Note: the PDK is modified. The flow below ran on ASAP7 with modified .lib files, in which the cells' delays, pin capacitances and power were randomly rescaled. The results are therefore not those of the original ASAP7. The other PDK files (.lef, .gds, wire RC) are unchanged.

===== src/rtl/div_cu.sv =====
// Moore control unit for the restoring divider: sequences the dp datapath
// (R/X/Y registers, R:X shifter, R-Y mux, iteration counter) from a go/done handshake.
module div_cu #(
    parameter int unsigned N_BITS = 4
) (
    input  logic clk,
    input  logic rst,
    input  logic go,
    input  logic r_lt_y,
    input  logic cnt_out,
    input  logic error,
    output logic ld_r,
    output logic ld_x,
    output logic ld_y,
    output logic sl,
    output logic sr,
    output logic right_in_x,
    output logic sel1,
    output logic sel2,
    output logic ld_cnt,
    output logic ud,
    output logic ce,
    output logic busy,
    output logic done,
    output logic err_out
);

    typedef enum logic [3:0] {
        StIdle,
        StLoad,
        StChkz,
        StPreshift,
        StTest,
        StSub,
        StShl0,
        StShl1,
        StAdj,
        StDone,
        StErr
    } state_e;

    typedef struct packed {
        logic ld_r;
        logic ld_x;
        logic ld_y;
        logic sl;
        logic sr;
        logic right_in_x;
        logic sel1;
        logic sel2;
        logic ld_cnt;
        logic ce;
        logic busy;
        logic done;
        logic err_out;
    } ctrl_t;

    state_e state_q;
    ctrl_t  ctrl_q;

    // N_BITS only sets the counter load value inside dp; the sequencing is width-independent.
    logic unused_n_bits;
    assign unused_n_bits = ^N_BITS;

    function automatic state_e next_state(input state_e s, input logic g, input logic e,
                                          input logic c, input logic lt);
        state_e n;
        n = StIdle;
        case (s)
            StIdle:     n = g ? StLoad : StIdle;
            StLoad:     n = StChkz;
            StChkz:     n = e ? StErr : StPreshift;
            StPreshift: n = StTest;
            StTest: begin
                if (c)       n = StAdj;
                else if (lt) n = StShl0;
                else         n = StSub;
            end
            StSub:      n = StShl1;
            StShl0:     n = StTest;
            StShl1:     n = StTest;
            StAdj:      n = StDone;
            StDone:     n = StIdle;
            StErr:      n = StIdle;
            default:    n = StIdle;
        endcase
        return n;
    endfunction

    function automatic ctrl_t decode(input state_e s);
        ctrl_t o;
        o = '0;
        o.busy = (s != StIdle);
        case (s)
            StLoad: begin
                o.ld_r   = 1'b1;
                o.ld_x   = 1'b1;
                o.ld_y   = 1'b1;
                o.sel2   = 1'b1;
                o.ld_cnt = 1'b1;
            end
            StPreshift: o.sl = 1'b1;
            StSub: begin
                o.sel1 = 1'b1;
                o.ld_r = 1'b1;
            end
            StShl0: begin
                o.sl = 1'b1;
                o.ce = 1'b1;
            end
            StShl1: begin
                o.sl         = 1'b1;
                o.right_in_x = 1'b1;
                o.ce         = 1'b1;
            end
            StAdj:  o.sr = 1'b1;
            StDone: o.done = 1'b1;
            StErr: begin
                o.done    = 1'b1;
                o.err_out = 1'b1;
            end
            default: ;
        endcase
        return o;
    endfunction

    // Outputs are registered as the decode of the state being entered, so they track state_q.
    always_ff @(posedge clk) begin
        if (rst) begin
            state_q <= StIdle;
            ctrl_q  <= '0;
        end else begin
            state_q <= next_state(state_q, go, error, cnt_out, r_lt_y);
            ctrl_q  <= decode(next_state(state_q, go, error, cnt_out, r_lt_y));
        end
    end

    assign ld_r       = ctrl_q.ld_r;
    assign ld_x       = ctrl_q.ld_x;
    assign ld_y       = ctrl_q.ld_y;
    assign sl         = ctrl_q.sl;
    assign sr         = ctrl_q.sr;
    assign right_in_x = ctrl_q.right_in_x;
    assign sel1       = ctrl_q.sel1;
    assign sel2       = ctrl_q.sel2;
    assign ld_cnt     = ctrl_q.ld_cnt;
    assign ce         = ctrl_q.ce;
    assign busy       = ctrl_q.busy;
    assign done       = ctrl_q.done;
    assign err_out    = ctrl_q.err_out;
    assign ud         = 1'b0;

endmodule


===== config.mk =====
export PLATFORM = asap7
export DESIGN_NAME = div_cu
export DESIGN_NICKNAME = d
export VERILOG_FILES = /design/src/rtl/div_cu.sv
export SDC_FILE = /design/constraint.sdc
export NUM_CORES = 1
export LEC_CHECK = 0
export ABC_AREA = 1
export BUFFER_PORTS_ARGS = -buffer_cell BUFx2_ASAP7_75t_R
export CAP_MARGIN = 20
export CORE_UTILIZATION = 51
export CORNER = WC
export CTS_CLUSTER_DIAMETER = 50
export DETAILED_ROUTE_END_ITERATION = 12
export HOLD_SLACK_MARGIN = 2.0
export PLACE_DENSITY = 0.78
export SYNTH_ARGS = -nofsm -noshare
export SYNTH_HDL_FRONTEND = slang
export SYNTH_SLANG_ARGS = --single-unit
export WC_NLDM_LIB_FILES = /design/modified/asap7sc7p5t_AO_RVT_SS_nldm_211120.lib /design/modified/asap7sc7p5t_INVBUF_RVT_SS_nldm_220122.lib /design/modified/asap7sc7p5t_OA_RVT_SS_nldm_211120.lib /design/modified/asap7sc7p5t_SIMPLE_RVT_SS_nldm_211120.lib /design/modified/asap7sc7p5t_SEQ_RVT_SS_nldm_220123.lib

===== constraint.sdc =====
# times in ps, capacitances in fF
create_clock -name clk -period 340 [get_ports clk]
set_input_delay 17 -clock clk [delete_from_list [all_inputs] [get_ports clk]]
set_output_delay 17 -clock clk [all_outputs]
set_load 0.5 [all_outputs]

===== asap7_excerpts/config.mk =====
# Some lines of asap7/config.mk
# A value set with ?= is a default, which the design's own settings replace.
export DONT_USE_CELLS          = *x1p*_ASAP7* *xp*_ASAP7*
export DONT_USE_CELLS          += SDF* ICG*
export IO_PLACER_H             ?= M4
export IO_PLACER_V             ?= M5
export PLACE_DENSITY ?= 0.60
export MIN_ROUTING_LAYER       ?= M2
export MIN_CLK_ROUTING_LAYER   ?= M4
export MAX_ROUTING_LAYER       ?= M7

===== asap7_excerpts/tech.lef =====
# Some lines of asap7/lef/asap7_tech_1x_201209.lef
LAYER M1
  TYPE ROUTING ;
  DIRECTION VERTICAL ;
  PITCH 0.036 ;
  WIDTH 0.018 ;
END M1
LAYER M2
  TYPE ROUTING ;
  DIRECTION HORIZONTAL ;
  WIDTH 0.018 ;
  PITCH 0.045 0.036 ;
END M2
LAYER M3
  TYPE ROUTING ;
  DIRECTION VERTICAL ;
  PITCH 0.036 ;
  WIDTH 0.018 ;
END M3
LAYER M4
  TYPE ROUTING ;
  DIRECTION HORIZONTAL ;
  PITCH 0.048 ;
  WIDTH 0.024 ;
END M4
LAYER M5
  TYPE ROUTING ;
  DIRECTION VERTICAL ;
  PITCH 0.048 ;
  WIDTH 0.024 ;
END M5
LAYER M6
  TYPE ROUTING ;
  DIRECTION HORIZONTAL ;
  PITCH 0.064 ;
  WIDTH 0.032 ;
END M6
LAYER M7
  TYPE ROUTING ;
  DIRECTION VERTICAL ;
  PITCH 0.064 ;
  WIDTH 0.032 ;
  TYPE ROUTING ;
  DIRECTION VERTICAL ;
END M7
# Some lines of asap7/lef/asap7sc7p5t_28_R_1x_220121a.lef
SITE asap7sc7p5t
  CLASS CORE ;
  SIZE 0.054 BY 0.270 ;
END asap7sc7p5t

===== asap7_excerpts/setRC.tcl =====
# Some lines of asap7/setRC.tcl
# kohm/um and fF/um, for estimates until the routed wires are extracted.
set_layer_rc -layer M2 -resistance 4.62311E-02 -capacitance 1.84542E-01
set_layer_rc -layer M3 -resistance 3.63251E-02 -capacitance 1.53955E-01
set_layer_rc -layer M4 -resistance 2.03083E-02 -capacitance 1.89434E-01
set_layer_rc -layer M5 -resistance 1.93005E-02 -capacitance 1.71593E-01
set_layer_rc -layer M6 -resistance 1.18619E-02 -capacitance 1.76146E-01
set_layer_rc -layer M7 -resistance 1.25311E-02 -capacitance 1.47030E-01
set_wire_rc -signal -resistance 3.23151E-02 -capacitance 1.73323E-01
set_wire_rc -clock -resistance 5.13971E-02 -capacitance 1.44549E-01

===== asap7_excerpts/modified/cells.lib =====
/* modified .lib (not the original values) */
/* An excerpt, not the whole library; the values are the modified ones that the flow read. Cells:
   for some kinds of gate, the type with the most instances after synthesis of run 1. It also covers
   part of the worst setup path after synthesis of run 1. Some of that path's arcs have their delay
   table, with only the index points near the path's slews and loads. The other tables are samples,
   cut to their first index points. Units and nominal conditions, the same in each file, are given
   once. Other cells, attributes and tables are omitted. */
/* /design/modified/asap7sc7p5t_AO_RVT_SS_nldm_211120.lib (modified) */
library (asap7sc7p5t_AO_RVT_SS_nldm_211120) {
  delay_model : table_lookup;
  capacitive_load_unit (1,ff);
  leakage_power_unit : "1pW";
  time_unit : "1ps";
  voltage_unit : "1V";
  nom_voltage : 0.63;
  lu_table_template (delay_template_7x7_x1) {
    variable_1 : input_net_transition;
    variable_2 : total_output_net_capacitance;
  }
  power_lut_template (power_template_7x7_x1) {
    variable_1 : input_transition_time;
    variable_2 : total_output_net_capacitance;
  }
  cell (AOI21x1_ASAP7_75t_R) {
    area : 0.11664;
    leakage_power () {
      value : 2731.24;
    }
    pin (Y) {
      direction : output;
      function : "(!A1 * !B) + (!A2 * !B)";
      max_capacitance : 23.04;
      timing () {
        related_pin : "A2";
        timing_sense : negative_unate;
        timing_type : combinational;
        cell_rise (delay_template_7x7_x1) {
          index_1 ("20, 40, 80");
          index_2 ("0.36, 0.72, 1.44");
          values ( \
            "14.2889, 16.3752, 20.3962", \
            "17.3663, 19.8726, 24.5316", \
            "21.4734, 24.6058, 30.4142" \
          );
        }
      }
      internal_power () {
        related_pin : "B";
        when : "(!A1 * !A2)";
        rise_power (power_template_7x7_x1) {
          index_1 ("5, 10");
          index_2 ("0.36, 0.72, 1.44");
          values ( \
            "0.274893, 0.278259, 0.281534", \
            "0.270156, 0.271941, 0.276574" \
          );
        }
      }
    }
    pin (A1) {
      direction : input;
      capacitance : 1.21475;
      rise_capacitance : 1.20456;
      fall_capacitance : 1.21475;
    }
    pin (A2) {
      direction : input;
      capacitance : 1.04472;
      rise_capacitance : 1.04472;
      fall_capacitance : 1.04206;
    }
    pin (B) {
      direction : input;
      capacitance : 1.25829;
      rise_capacitance : 1.25829;
      fall_capacitance : 1.2558;
    }
  }
}
/* /design/modified/asap7sc7p5t_INVBUF_RVT_SS_nldm_220122.lib (modified) */
library (asap7sc7p5t_INVBUF_RVT_SS_nldm_211120) {
  lu_table_template (delay_template_7x7_x1) {
    variable_1 : input_net_transition;
    variable_2 : total_output_net_capacitance;
  }
  power_lut_template (power_template_7x7_x1) {
    variable_1 : input_transition_time;
    variable_2 : total_output_net_capacitance;
  }
  cell (BUFx2_ASAP7_75t_R) {
    area : 0.0729;
    leakage_power () {
      value : 1810.46;
    }
    pin (Y) {
      direction : output;
      function : "A";
      max_capacitance : 92.16;
      timing () {
        related_pin : "A";
        timing_sense : positive_unate;
        timing_type : combinational;
        cell_rise (delay_template_7x7_x1) {
          index_1 ("5, 10, 20");
          index_2 ("1.44, 2.88");
          values ( \
            "21.9664, 26.7343", \
            "23.6738, 28.463", \
            "26.9073, 31.6534" \
          );
        }
      }
    }
    pin (A) {
      direction : input;
      capacitance : 0.643255;
      rise_capacitance : 0.643255;
      fall_capacitance : 0.643096;
    }
  }
  cell (INVx1_ASAP7_75t_R) {
    area : 0.04374;
    leakage_power () {
      value : 1180.95;
    }
    pin (Y) {
      direction : output;
      function : "!A";
      max_capacitance : 46.08;
      timing () {
        related_pin : "A";
        timing_sense : negative_unate;
        timing_type : combinational;
        cell_fall (delay_template_7x7_x1) {
          index_1 ("20, 40");
          index_2 ("0.72, 1.44");
          values ( \
            "9.32491, 12.0842", \
            "12.574, 16.4734" \
          );
        }
      }
      internal_power () {
        related_pin : "A";
        rise_power (power_template_7x7_x1) {
          index_1 ("5, 10, 20");
          index_2 ("0.72, 1.44, 2.88");
          values ( \
            "0.161076, 0.163562, 0.16533", \
            "0.156471, 0.160015, 0.162099", \
            "0.151195, 0.153646, 0.156257" \
          );
        }
      }
    }
    pin (A) {
      direction : input;
      capacitance : 0.729245;
      rise_capacitance : 0.729245;
      fall_capacitance : 0.728421;
    }
  }
}
/* /design/modified/asap7sc7p5t_OA_RVT_SS_nldm_211120.lib (modified) */
library (asap7sc7p5t_OA_RVT_SS_nldm_211120) {
  lu_table_template (delay_template_7x7_x1) {
    variable_1 : input_net_transition;
    variable_2 : total_output_net_capacitance;
  }
  cell (OA21x2_ASAP7_75t_R) {
    area : 0.10206;
    leakage_power () {
      value : 2096.37;
    }
    pin (Y) {
      direction : output;
      function : "(A1 * B) + (A2 * B)";
      max_capacitance : 92.16;
      timing () {
        related_pin : "A1";
        timing_sense : positive_unate;
        timing_type : combinational;
        cell_rise (delay_template_7x7_x1) {
          index_1 ("5, 10, 20");
          index_2 ("1.44, 2.88");
          values ( \
            "38.0486, 45.3594", \
            "39.9778, 47.2986", \
            "44.3277, 51.6136" \
          );
        }
      }
    }
    pin (A1) {
      direction : input;
      capacitance : 0.738727;
      rise_capacitance : 0.731997;
      fall_capacitance : 0.738727;
    }
    pin (A2) {
      direction : input;
      capacitance : 0.781811;
      rise_capacitance : 0.781811;
      fall_capacitance : 0.780689;
    }
    pin (B) {
      direction : input;
      capacitance : 0.765516;
      rise_capacitance : 0.765516;
      fall_capacitance : 0.756788;
    }
  }
}
/* /design/modified/asap7sc7p5t_SIMPLE_RVT_SS_nldm_211120.lib (modified) */
library (asap7sc7p5t_SIMPLE_RVT_SS_nldm_211120) {
  lu_table_template (delay_template_7x7_x1) {
    variable_1 : input_net_transition;
    variable_2 : total_output_net_capacitance;
  }
  cell (AND2x2_ASAP7_75t_R) {
    area : 0.08748;
    leakage_power () {
      value : 2642.4;
    }
    pin (Y) {
      direction : output;
      function : "(A * B)";
      max_capacitance : 92.16;
    }
    pin (A) {
      direction : input;
      capacitance : 0.492246;
      rise_capacitance : 0.492246;
      fall_capacitance : 0.480869;
    }
    pin (B) {
      direction : input;
      capacitance : 0.539427;
      rise_capacitance : 0.538877;
      fall_capacitance : 0.539427;
    }
  }
  cell (AND3x4_ASAP7_75t_R) {
    area : 0.20412;
    pin (Y) {
      direction : output;
      function : "(A * B * C)";
      max_capacitance : 184.32;
      timing () {
        related_pin : "C";
        timing_sense : positive_unate;
        timing_type : combinational;
        cell_rise (delay_template_7x7_x1) {
          index_1 ("10, 20, 40");
          index_2 ("2.88, 5.76");
          values ( \
            "40.0341, 46.3452", \
            "42.4251, 48.7238", \
            "46.5025, 52.7078" \
          );
        }
      }
    }
    pin (A) {
      direction : input;
      capacitance : 1.02262;
      rise_capacitance : 1.0221;
      fall_capacitance : 1.02262;
    }
    pin (B) {
      direction : input;
      capacitance : 0.976404;
      rise_capacitance : 0.976404;
      fall_capacitance : 0.940221;
    }
    pin (C) {
      direction : input;
      capacitance : 1.01145;
      rise_capacitance : 1.01145;
      fall_capacitance : 0.972997;
    }
  }
  cell (NAND2x1_ASAP7_75t_R) {
    area : 0.08748;
    leakage_power () {
      value : 897.512;
    }
    pin (Y) {
      direction : output;
      function : "(!A) + (!B)";
      max_capacitance : 46.08;
      timing () {
        related_pin : "A";
        timing_sense : negative_unate;
        timing_type : combinational;
        cell_rise (delay_template_7x7_x1) {
          index_1 ("10, 20, 40");
          index_2 ("0.72, 1.44, 2.88");
          values ( \
            "14.9114, 19.2082, 27.5839", \
            "18.0868, 22.3575, 30.7334", \
            "24.0721, 28.9632, 37.4845" \
          );
        }
      }
    }
    pin (A) {
      direction : input;
      capacitance : 1.3411;
      rise_capacitance : 1.3411;
      fall_capacitance : 1.29401;
    }
    pin (B) {
      direction : input;
      capacitance : 1.34044;
      rise_capacitance : 1.34031;
      fall_capacitance : 1.34044;
    }
  }
  cell (NOR2x1_ASAP7_75t_R) {
    area : 0.08748;
    leakage_power () {
      value : 1487.78;
    }
    pin (Y) {
      direction : output;
      function : "(!A * !B)";
      max_capacitance : 46.08;
      timing () {
        related_pin : "A";
        timing_sense : negative_unate;
        timing_type : combinational;
        cell_rise (delay_template_7x7_x1) {
          index_1 ("5, 10");
          index_2 ("0.72, 1.44, 2.88");
          values ( \
            "14.363, 19.1526, 28.6273", \
            "16.0441, 20.8692, 30.3828" \
          );
        }
      }
    }
    pin (A) {
      direction : input;
      capacitance : 1.32569;
      rise_capacitance : 1.28746;
      fall_capacitance : 1.32569;
    }
    pin (B) {
      direction : input;
      capacitance : 1.34747;
      rise_capacitance : 1.34747;
      fall_capacitance : 1.34504;
    }
  }
  cell (TIELOx1_ASAP7_75t_R) {
    area : 0.04374;
    leakage_power () {
      value : 2.37747;
    }
    pin (L) {
      direction : output;
      function : "0";
    }
  }
}
/* /design/modified/asap7sc7p5t_SEQ_RVT_SS_nldm_220123.lib (modified) */
library (asap7sc7p5t_SEQ_RVT_SS_nldm_220123) {
  lu_table_template (delay_template_7x7) {
    variable_1 : input_net_transition;
    variable_2 : total_output_net_capacitance;
  }
  power_lut_template (passive_power_template_7x1) {
    variable_1 : input_transition_time;
  }
  cell (DFFHQNx1_ASAP7_75t_R) {
    area : 0.2916;
    leakage_power () {
      value : 2770.45;
    }
    pin (QN) {
      direction : output;
      function : "IQN";
      max_capacitance : 46.08;
      timing () {
        related_pin : "CLK";
        timing_sense : non_unate;
        timing_type : rising_edge;
        cell_rise (delay_template_7x7) {
          index_1 ("5, 10");
          index_2 ("1.44, 2.88, 5.76");
          values ( \
            "83.4228, 97.061, 120.072", \
            "85.3868, 99.0314, 122.039" \
          );
        }
      }
    }
    pin (CLK) {
      direction : input;
      capacitance : 0.643159;
      rise_capacitance : 0.643056;
      fall_capacitance : 0.643159;
      internal_power () {
        when : "(!D * !QN)";
        fall_power (passive_power_template_7x1) {
          index_1 ("5, 10");
          values ( \
            "0.726596, 0.72321" \
          );
        }
      }
    }
    pin (D) {
      direction : input;
      capacitance : 0.755605;
      rise_capacitance : 0.755605;
      fall_capacitance : 0.746866;
    }
    ff (IQN,IQNN) {
      clocked_on : "CLK";
      next_state : "!D";
    }
  }
}

The following results are with the modified .lib, not the original.
---- Cells and area after synthesis of run 1, for the excerpt's cell types ----
instances and area
  cell type                     number  total area (um^2)
  INVx1                         19      0.831
  DFFHQNx1                      14      4.082
  AOI21x1                       7       0.816
  AND2x2                        6       0.525
  NAND2x1                       4       0.350
  BUFx2                         4       0.292
  NOR2x1                        3       0.262
  AND3x4                        2       0.408
  OA21x2                        2       0.204
  TIELOx1                       1       0.044
  types not in the excerpt (9)  17      1.779
  all cells                     79      9.594

---- Cell delays on the worst setup path before layout of run 1 ----
No wires, ideal clock.
launch
  path kind ............................... flip-flop to flip-flop
  launch clock arrival .................... 0.0 ps
arcs
  cell type  pins       transitions   input transition (ps)  output load (fF)  cell delay (ps)
  DFFHQNx1   CLK -> QN  rise -> rise  0.0                    4.33              106.6
  AND2x2     B -> Y     rise -> rise  85.1                   2.11              49.8
  AND3x4     C -> Y     rise -> rise  24.4                   4.61              47.1
  AOI211x1   B -> Y     rise -> fall  27.3                   2.39              24.0
  AOI21x1    A2 -> Y    fall -> rise  57.0                   0.73              22.0
  INVx1      A -> Y     rise -> fall  26.1                   1.29              12.8
  NAND2x1    A -> Y     fall -> rise  13.5                   0.76              16.2
at the end point
  arrival time ............................ 278.6 ps
  data required time ...................... 307.4 ps
  slack ................................... 28.8 ps

The following results are with the modified .lib, not the original.
==> results of run 1 <==
[logic make-up (layout without fill, tap and decap cells)]
family | Yosys count | in the layout | synth area share, %
compound gates | 13 | 13 | 16.11
buf+inv | 27 | 50 | 14.59
flops | 14 | 14 | 42.55
other cells | 1 | 1 | 0.4559
simple gates | 24 | 24 | 26.29
[registers in the layout, summed over array words and instances (netlist names)]
| name | count |
|---|---|
| sel1 | 1 |
| ld_cnt | 1 |
| sr | 1 |
| ld_r | 1 |
| ce | 1 |
| busy | 1 |
| right_in_x | 1 |
| done | 1 |
| sl | 1 |
| state_q | 4 |
| err_out | 1 |
[metrics by stage]
| step | power [uW] | instance area (sq um) | instances | util [%] |
|---|---|---|---|---|
| 6_report | 130.4 | 12.13 | 132 | 70.21 |
| 4_1_cts | 130.5 | 12.06 | 131 | 69.79 |
| 2_1_floorplan | 97.78 | 9.594 | 79 | - |
| 3_5_place_dp | 104.4 | 11.47 | 123 | 66.41 |
| 5_1_grt | 133.4 | 12.13 | 132 | 70.21 |
| 3_3_place_gp | 103.9 | 11.47 | 123 | 66.41 |
[worst max-delay path by stage]
stage | slack (ps) | startpoint | end
final | 13 | state_q[1] | ce
after detailed placement | 15 | state_q[1] | busy
after global routing | 5 | state_q[2] | busy
after CTS | 12 | state_q[1] | ce
after floorplan | 29 | state_q[1] | busy
after global placement | 20 | state_q[1] | busy
[routing by layer]
layer  part of all wire [%]  global-route usage (%)  routed length, um
M2                       38                   8.519                 56
M5                      7.5                   3.688                 11
M7                        0                       0                  0
M3                       46                   9.617                 68
M6                        0                       0                  0
M4                      7.5                   2.062                 11
[report_power, final]
group          leakage [uW]  switching (uW)  total [uW]  internal, uW
Sequential           0.0324            2.55        72.5          69.9
Combinational         0.139            13.3        30.5          17.0
Clock               0.00272            14.9        27.5          12.6
Total                 0.174            30.8         130          99.5
[cell usage in the layout, fill, tap and decap left out, drive strengths merged]
cell type   n
BUF        28
AOI21       7
INV        22
DFFHQN     14
AO21        2
AND4        3
NOR2        3
TIELO       1
AND2        8
NAND2       4
AND3        6
AOI211      2
OA21        2
[area by class of cell]
cell class,instances,area share [%]
Timing Repair Buffer,25,15.02
Inverter,22,8.413
Sequential cell,14,33.65
Tie cell,1,0.3606
Tap cell,30,7.212
Clock buffer,3,1.803
Multi-Input combinational cell,37,33.53
[worst register-to-register path: stages, from the launching register on]
cell and delay, ps:
DFFHQNx1 127, AND2x2 53, AND3x4 49, AND2x2 36, OA21x2 42
[repair_timing]
action	CTS	global route
hold endpoints to repair	7	1
endpoints found under the setup margin	0	0
hold buffers	5	1
==> run metrics, run 1 <==
CP endpoint kind flop; Starting Density a little under three fifths; clk buf depth 2; Area contributors post-synth DFFHQNx1, INVx1, AOI21x1; Setup CP Type reg -> reg; Yosys cell types 19; worst-path fanout max 5; IO Port Bufs 18; WP data required 379 ps; global route total overflow 0; Hold Vio Cnt, Final 0; CP Depth 4; Hold WC Path Type in -> reg; critical path buffer and inverter count 0; Max rail drop VDD between 3000 and 4000 uV; All-Layer GR Usage 4.847%; 1st-pass router iterations 2; cell with the most instances after synthesis INVx1; YS warnings 1; RSZ-0062 raised after global routing false; top cells by count, synth INVx1, DFFHQNx1, AOI21x1; clock tree root driver cell BUFx2; row cnt 15; setup tns final 0 ps; final RePlAce weighted congestion about 0.46; Pwr Density ~11000 nW/um^2; vias in the first global route 643; TritonCTS Sinks 14; Worst-path clk slew around 42 ps; max-cap violation count 0; Startpoint Class flop; Seq/Total Area, Yosys between 40% and 50%; die area about 40 sq um; global-route wire length before repair 242 um; Crit path max-delay family simple AND/OR/NAND/NOR gates; slowest cell delay on critical path approximately 130 ps; Clock Latency Late Sink between 60 and 70 ps; Num CTS Buffers 3; setup ws final about 13 ps; post-synth net total 85; clk_skew roughly 5.0 ps; DP Worst Slack around 15 ps; Mapped Avg Cell Area between 0.1 and 0.15 sq um; Seq cells post-synth 14; area of the core 17.28 sq um; drt drc 0; WHS Endpoint ld_r; area occupied by multi-input gates 4.068 sq um; Arr. time, crit path approximately 370 ps; Via-to-Cell Ratio between 5 and 6; Slew Viols, Final 0; TritonCTS clock tree built; pin count of the biggest net entering global routing 11; DP HPWL between 100 and 150 um; register area between 4 and 5 sq um; Die H 6.337 um; final setup violating endpoints 0; via count between 600 and 700; wire per inst 1.114 um; post-synth top area share ~43%; 1st-iter DRT viols 4; Syn Inst Count 79; crit-path cells AND2x2, AND3x4, AND2x2, OA21x2; Least-Margin Pin Slew 96.41 ps; cell type with the largest total area after synthesis DFFHQNx1; ANT cells 0; crit path time final about 330 ps; H-tree depth 1; hold_ws around 5.0 ps; ANT nets after route 0; Slowest cell on crit path DFFHQNx1; cts repair resizes 0; total leakage power 0.1739 uW; Main synth FF type DFFHQNx1; Hold Path Depth 3; Async SR Flop Fraction 0%; CP most frequent cell AND2x2; die width ~6.3 um; # IOs 20; FF-to-FF End ce; # fillers about 110; synthesized area ~9.6 sq um; layout cell share with drive strength beyond 1 44.12%; Fmax between 3000 and 4000 MHz; Period Utilization, post-route between 90% and 100%; status finished clean; final wirelength roughly 150 um; worst reg2reg setup slack around 13 ps; Slew HR a little over two thirds; area delta synth->final 26.44%; layout net count 110; r2r startpoint state_q[1]; postcts setup bufs 0; Worst Reg2Reg Path Length in Cells 4; worst hold path startpoint go
(Power assumes the default switching activity.)
==> inputs of run 2 (changes only) <==
BUFFER_PORTS_ARGS = -buffer_cell BUFx4_ASAP7_75t_R   (was -buffer_cell BUFx2_ASAP7_75t_R)
The following results are with the modified .lib, not the original.
==> run metrics, run 2 (same netlist as run 1, synthesis figures left out) <==
die area 40.16 sq um (unchanged); # IOs 20 (unchanged); Largest register FFs 4 (unchanged); Hold Vio Cnt, Final 0 (unchanged); Int Pwr 111.0 uW (was 99.49 uW); wire per inst 1.209 um (was 1.114 um); layout cell share with drive strength beyond 1 46.15% (was 44.12%); Num CTS Buffers 3 (unchanged); DP HPWL 122.7 um (was 124.6 um); Slew Viols, Final 0 (unchanged); TritonCTS clock tree built (unchanged); Via-to-Cell Ratio 4.918 (was 5.015); 1st-pass router iterations 2 (unchanged); Net Sw Frac 22.87% (was 23.59%); Fmax 3063 MHz (was 3057 MHz); net switching power 32.97 uW (was 30.76 uW); TritonCTS Sinks 14 (unchanged); pin count of the biggest net entering global routing 11 (unchanged); PnR Total Power 144.2 uW (was 130.4 uW); row cnt 15 (unchanged); most frequent cells in the layout INVx1, BUFx4, DFFHQNx1 (was BUFx2, INVx1, DFFHQNx1); die width 6.337 um (unchanged); Clock Latency Late Sink 63 ps (was 60 ps); clk_skew 5.782 ps (was 5.017 ps); Cell Area, Placed 12.00 sq um (was 11.47 sq um); Setup CP Type reg -> reg (unchanged); global route total overflow 0 (unchanged); fin cells 134 (was 132); clk buf depth 2 (unchanged); Seq pwr share 50.2% (was 55.6%); final wirelength 162 um (was 147 um); IO Port Bufs 18 (unchanged); global-route wire length before repair 270 um (was 242 um); Inst Count DP 123 (unchanged); final setup violating endpoints 0 (unchanged); logic gate share of total power 24.5% (was 23.4%); Startpoint Class flop (unchanged); max-cap violation count 0 (unchanged); Worst-path clk slew 47 ps (was 42 ps); clock tree root driver cell BUFx2 (unchanged); ANT cells 0 (unchanged); layout net count 111 (was 110); vias in the first global route 638 (was 643); Period Utilization, post-route 96.03% (was 96.21%); Least-Margin Pin Slew 95.14 ps (was 96.41 ps); final RePlAce weighted congestion 0.4699 (was 0.4635); via count 659 (was 662); Die H 6.337 um (unchanged); WP data required 381 ps (was 379 ps); Pwr Density 11210 nW/um^2 (was 10750 nW/um^2); CP endpoint kind flop (unchanged); setup tns final 0 ps (unchanged); Slew HR 70.27% (was 69.87%); All-Layer GR Usage 5.516% (was 4.847%); drt drc 0 (unchanged); Hold WC Path Type in -> reg (unchanged); Starting Density 55.53% (unchanged); most common cell after layout, fill and taps aside INVx1 (was BUFx2); RSZ-0062 raised after global routing false (unchanged); worst-path fanout max 5 (unchanged); Max rail drop VDD 4282 uV (was 3365 uV); 1st-iter DRT viols 6 (was 4); status finished clean (unchanged); area delta synth->final 34.04% (was 26.44%); ANT nets after route 0 (unchanged); area of the core 17.28 sq um (unchanged); Clk network pwr share 25.3% (was 21.1%); total leakage power 0.2027 uW (was 0.1739 uW); crit path time final 326.5 ps (was 327.1 ps); H-tree depth 1 (unchanged); Arr. time, crit path 368 ps (was 366 ps); largest reg by FF count state_q (unchanged); final instance area 12.86 sq um (was 12.13 sq um)
-- run 2: path summary, 6_finish.rpt --
| path | start | cells past startpoint | slack [ps] | end |
|---|---|---|---|---|
| worst max-delay path | state_q[1] | 6 | 14 | busy |
| worst min-delay path | error | 3 | 6 | err_out |
| worst max register to register | state_q[1] | 6 | 14 | busy |
| worst min register to register | state_q[2] | 2 | 120 | right_in_x |
-- run 2: cell type report --
| cell class | instances | area, sq um |
|---|---|---|
| fill | 78 | 4.418 |
| sequential | 14 | 4.082 |
| multi-input combinational | 37 | 4.082 |
| timing repair buffer | 26 | 2.420 |
| inverter | 22 | 1.021 |
| tap | 30 | 0.8748 |
| clock buffer | 4 | 0.3353 |
| tie | 1 | 0.04374 |
-- run 2: stage by stage --
step           worst slack, ps  hold slack (ps)  util, %
6_report                 13.51            5.576    74.43
5_1_grt                  2.881            3.007    74.43
4_1_cts                  6.574            6.358    73.92
3_5_place_dp             15.81            55.76    69.45
3_3_place_gp             19.79            55.55    69.45
2_1_floorplan            28.80            20.23        -
-- run 2: power groups by stage --
stage / Clock (uW) / Combinational (uW) / Sequential [uW]
finish: 36.5 / 35.3 / 72.4
global route: 38.2 / 36.6 / 72.5
CTS: 36.2 / 34.9 / 72.4
detailed placement: 0 / 33.2 / 75.1
global placement: 0 / 32.9 / 75.0
floorplan: 0 / 22.9 / 74.9
-- run 2: metal layers --
metal	wire, um	share of wire, %	global-route usage [%]	vias up
M7	0	0	0	-
M6	0	0	0	0
M5	9	5.6	3.477	0
M4	16	9.9	3.299	15
M3	80	49	10.24	42
M2	56	35	10.32	318
M1	-	-	-	284
-- run 2: critical path: stages (launching register included) --
cell and delay, ps:
DFFHQNx1 128, AND2x2 49, AND3x4 49, AOI211x1 23
AOI21x1 24, INVx1 14, NAND2x1 17
-- run 2: timing repair --
item | 4_1_cts | 5_1_grt
hold buffers | 6 | 0
endpoints found under the hold margin | 7 | 0
setup buffers | 0 | 1
gates resized for setup | 0 | 1
endpoints found under the setup margin | 0 | 1
==> inputs of run 3 (changes only) <==
CORE_UTILIZATION = 46   (was 51)
PLACE_DENSITY = 0.75   (was 0.78)
clock period = 290 ps   (was 340 ps; I/O delays follow)
The following results are with the modified .lib, not the original.
==> run metrics, run 3 (same netlist as run 1, synthesis figures left out) <==
drt drc 0 (unchanged); register area 4.082 sq um (unchanged); 1st-pass router iterations 3 (was 2); crit-path cells INVx2, AND2x4, AND3x4, AOI21x1, NAND2x1, AOI21x1, NAND2x1 (was AND2x2, AND3x4, AOI211x1, AOI21x1, INVx1, NAND2x1); fin cells 147 (was 134); critical path buffer and inverter count 1 (unchanged); clk buf depth 2 (unchanged); Die H 6.566 um (was 6.337 um); Clock Latency Late Sink 63 ps (about the same); Pwr Density 12760 nW/um^2 (was 11210 nW/um^2); Arr. time, crit path 363 ps (was 368 ps); area of the core 19.60 sq um (was 17.28 sq um); pin count of the biggest net entering global routing 11 (unchanged); All-Layer GR Usage 5.204% (was 5.516%); via count 673 (was 659); Fmax 3155 MHz (was 3063 MHz); status finished, violations left (was finished clean); Slew HR 71.85% (was 70.27%); clock tree root driver cell BUFx2 (unchanged); Int Pwr 138.5 uW (was 111.0 uW); Inst Count DP 134 (was 123); crit path time final 317.0 ps (was 326.5 ps); Hold WC Path Type in -> reg (unchanged); final setup violating endpoints 8 (was 0); CP endpoint kind flop (unchanged); net switching power 39.57 uW (was 32.97 uW); Least-Margin Pin Slew 90.07 ps (was 95.14 ps); final RePlAce weighted congestion 0.5087 (was 0.4699); Hold Vio Cnt, Final 0 (unchanged); ANT cells 0 (unchanged); worst-path fanout max 5 (unchanged); TritonCTS Sinks 14 (unchanged); H-tree depth 1 (unchanged); Startpoint Class flop (unchanged); # IOs 20 (unchanged); largest reg by FF count state_q (unchanged); Starting Density 48.96% (was 55.53%); die area 43.11 sq um (was 40.16 sq um); Num CTS Buffers 3 (unchanged); Clk network pwr share 23.8% (was 25.3%); Core Util, Final 71.28% (was 74.43%); ANT nets after route 0 (unchanged); DP HPWL 125.9 um (was 122.7 um); vias in the first global route 683 (was 638); most frequent cells in the layout INVx1, BUFx4, DFFHQNx1 (unchanged); Crit path max-delay family flip-flops (unchanged); Via-to-Cell Ratio 4.578 (was 4.918); logic gate share of total power 29.1% (was 24.5%); Period Utilization, post-route 109.3% (was 96.03%); max-cap violation count 0 (unchanged); global-route wire length before repair 277 um (was 270 um); Slew Viols, Final 0 (unchanged); slowest cell delay on critical path 124 ps (was 128 ps); final wirelength 155 um (was 162 um); wire per inst 1.054 um (was 1.209 um); global route total overflow 0 (unchanged); failing checks negative setup slack; Worst-path clk slew 47 ps (about the same); # fillers 84 (was 78); clk_skew 6.144 ps (was 5.782 ps); die width 6.566 um (was 6.337 um); 1st-iter DRT viols 12 (was 6); most common cell after layout, fill and taps aside INVx1 (unchanged); Slowest cell on crit path DFFHQNx1 (unchanged); Cell Area, Placed 12.74 sq um (was 12.00 sq um); layout cell share with drive strength beyond 1 51.30% (was 46.15%); setup ws final -26.99 ps (was 13.51 ps); total leakage power 0.2294 uW (was 0.2027 uW); layout net count 122 (was 111); Net Sw Frac 22.19% (was 22.87%); Seq pwr share 47.1% (was 50.2%); area occupied by multi-input gates 4.199 sq um (was 4.082 sq um); row cnt 16 (was 15); WP data required 336 ps (was 381 ps); TritonCTS clock tree built (unchanged); final instance area 13.97 sq um (was 12.86 sq um); Largest register FFs 4 (unchanged); RSZ-0062 raised after global routing true (was false); PnR Total Power 178.3 uW (was 144.2 uW); Setup CP Type reg -> reg (unchanged); Max rail drop VDD 4348 uV (was 4282 uV); hold_ws 4.035 ps (was 5.576 ps); area delta synth->final 45.59% (was 34.04%); IO Port Bufs 18 (unchanged)
[run 3: layout make-up]
class / instances / area share (%)
tie: 1 / 0.3132
timing repair buffer: 37 / 24.01
sequential: 14 / 29.23
clock buffer: 4 / 2.401
tap: 32 / 6.681
inverter: 22 / 7.307
multi-input combinational: 37 / 30.06
[run 3: power by group through the flow]
stage	clock [uW]	sequential [uW]	combinational, uW
after global placement	0	87.6	45.9
after global routing	44.9	84.3	53.7
after CTS	42.7	84.0	50.6
final	42.4	84.1	51.8
after detailed placement	0	87.6	46.2
after floorplan	0	87.8	26.8
[run 3: what timing repair did]
item	4_1_cts	5_1_grt
endpoints found under the hold margin	8	2
setup endpoints to repair	9	10
hold buffers	5	2
resized for setup	8	1
pin swaps	4	5
setup buffers	1	1
[run 3: per-stage QoR]
step / TNS [ps] / setup WS [ps]
2_1_floorplan: -61.34 / -16.88
3_3_place_gp: -159.7 / -27.85
3_5_place_dp: -162.2 / -28.37
4_1_cts: -159.0 / -27.84
5_1_grt: -235.1 / -37.60
6_report: -147.0 / -26.99
[run 3: worst register-to-register path: stages (launching register included)]
cell and delay [ps]:
DFFHQNx1 124, INVx2 22, AND2x4 31, AND3x4 43, AOI21x1 19, NAND2x1 23
AOI21x1 18, NAND2x1 20
[run 3: final timing paths]
kind              slack, ps  cells after the start    endpoint  startpoint
setup / recovery        -27                      7        busy  state_q[2]
hold / removal            4                      5        busy         rst
setup reg to reg        -27                      7        busy  state_q[2]
hold reg to reg         119                      2  right_in_x  state_q[2]
[run 3: layer usage]
metal  up-vias  GRT usage (%)  wire, um
M2         319          9.832        53
M5           0          3.245        11
M3          31          10.18        79
M7           -              0         0
M4          17          2.376        11
M1         306              -         -
M6           0              0         0
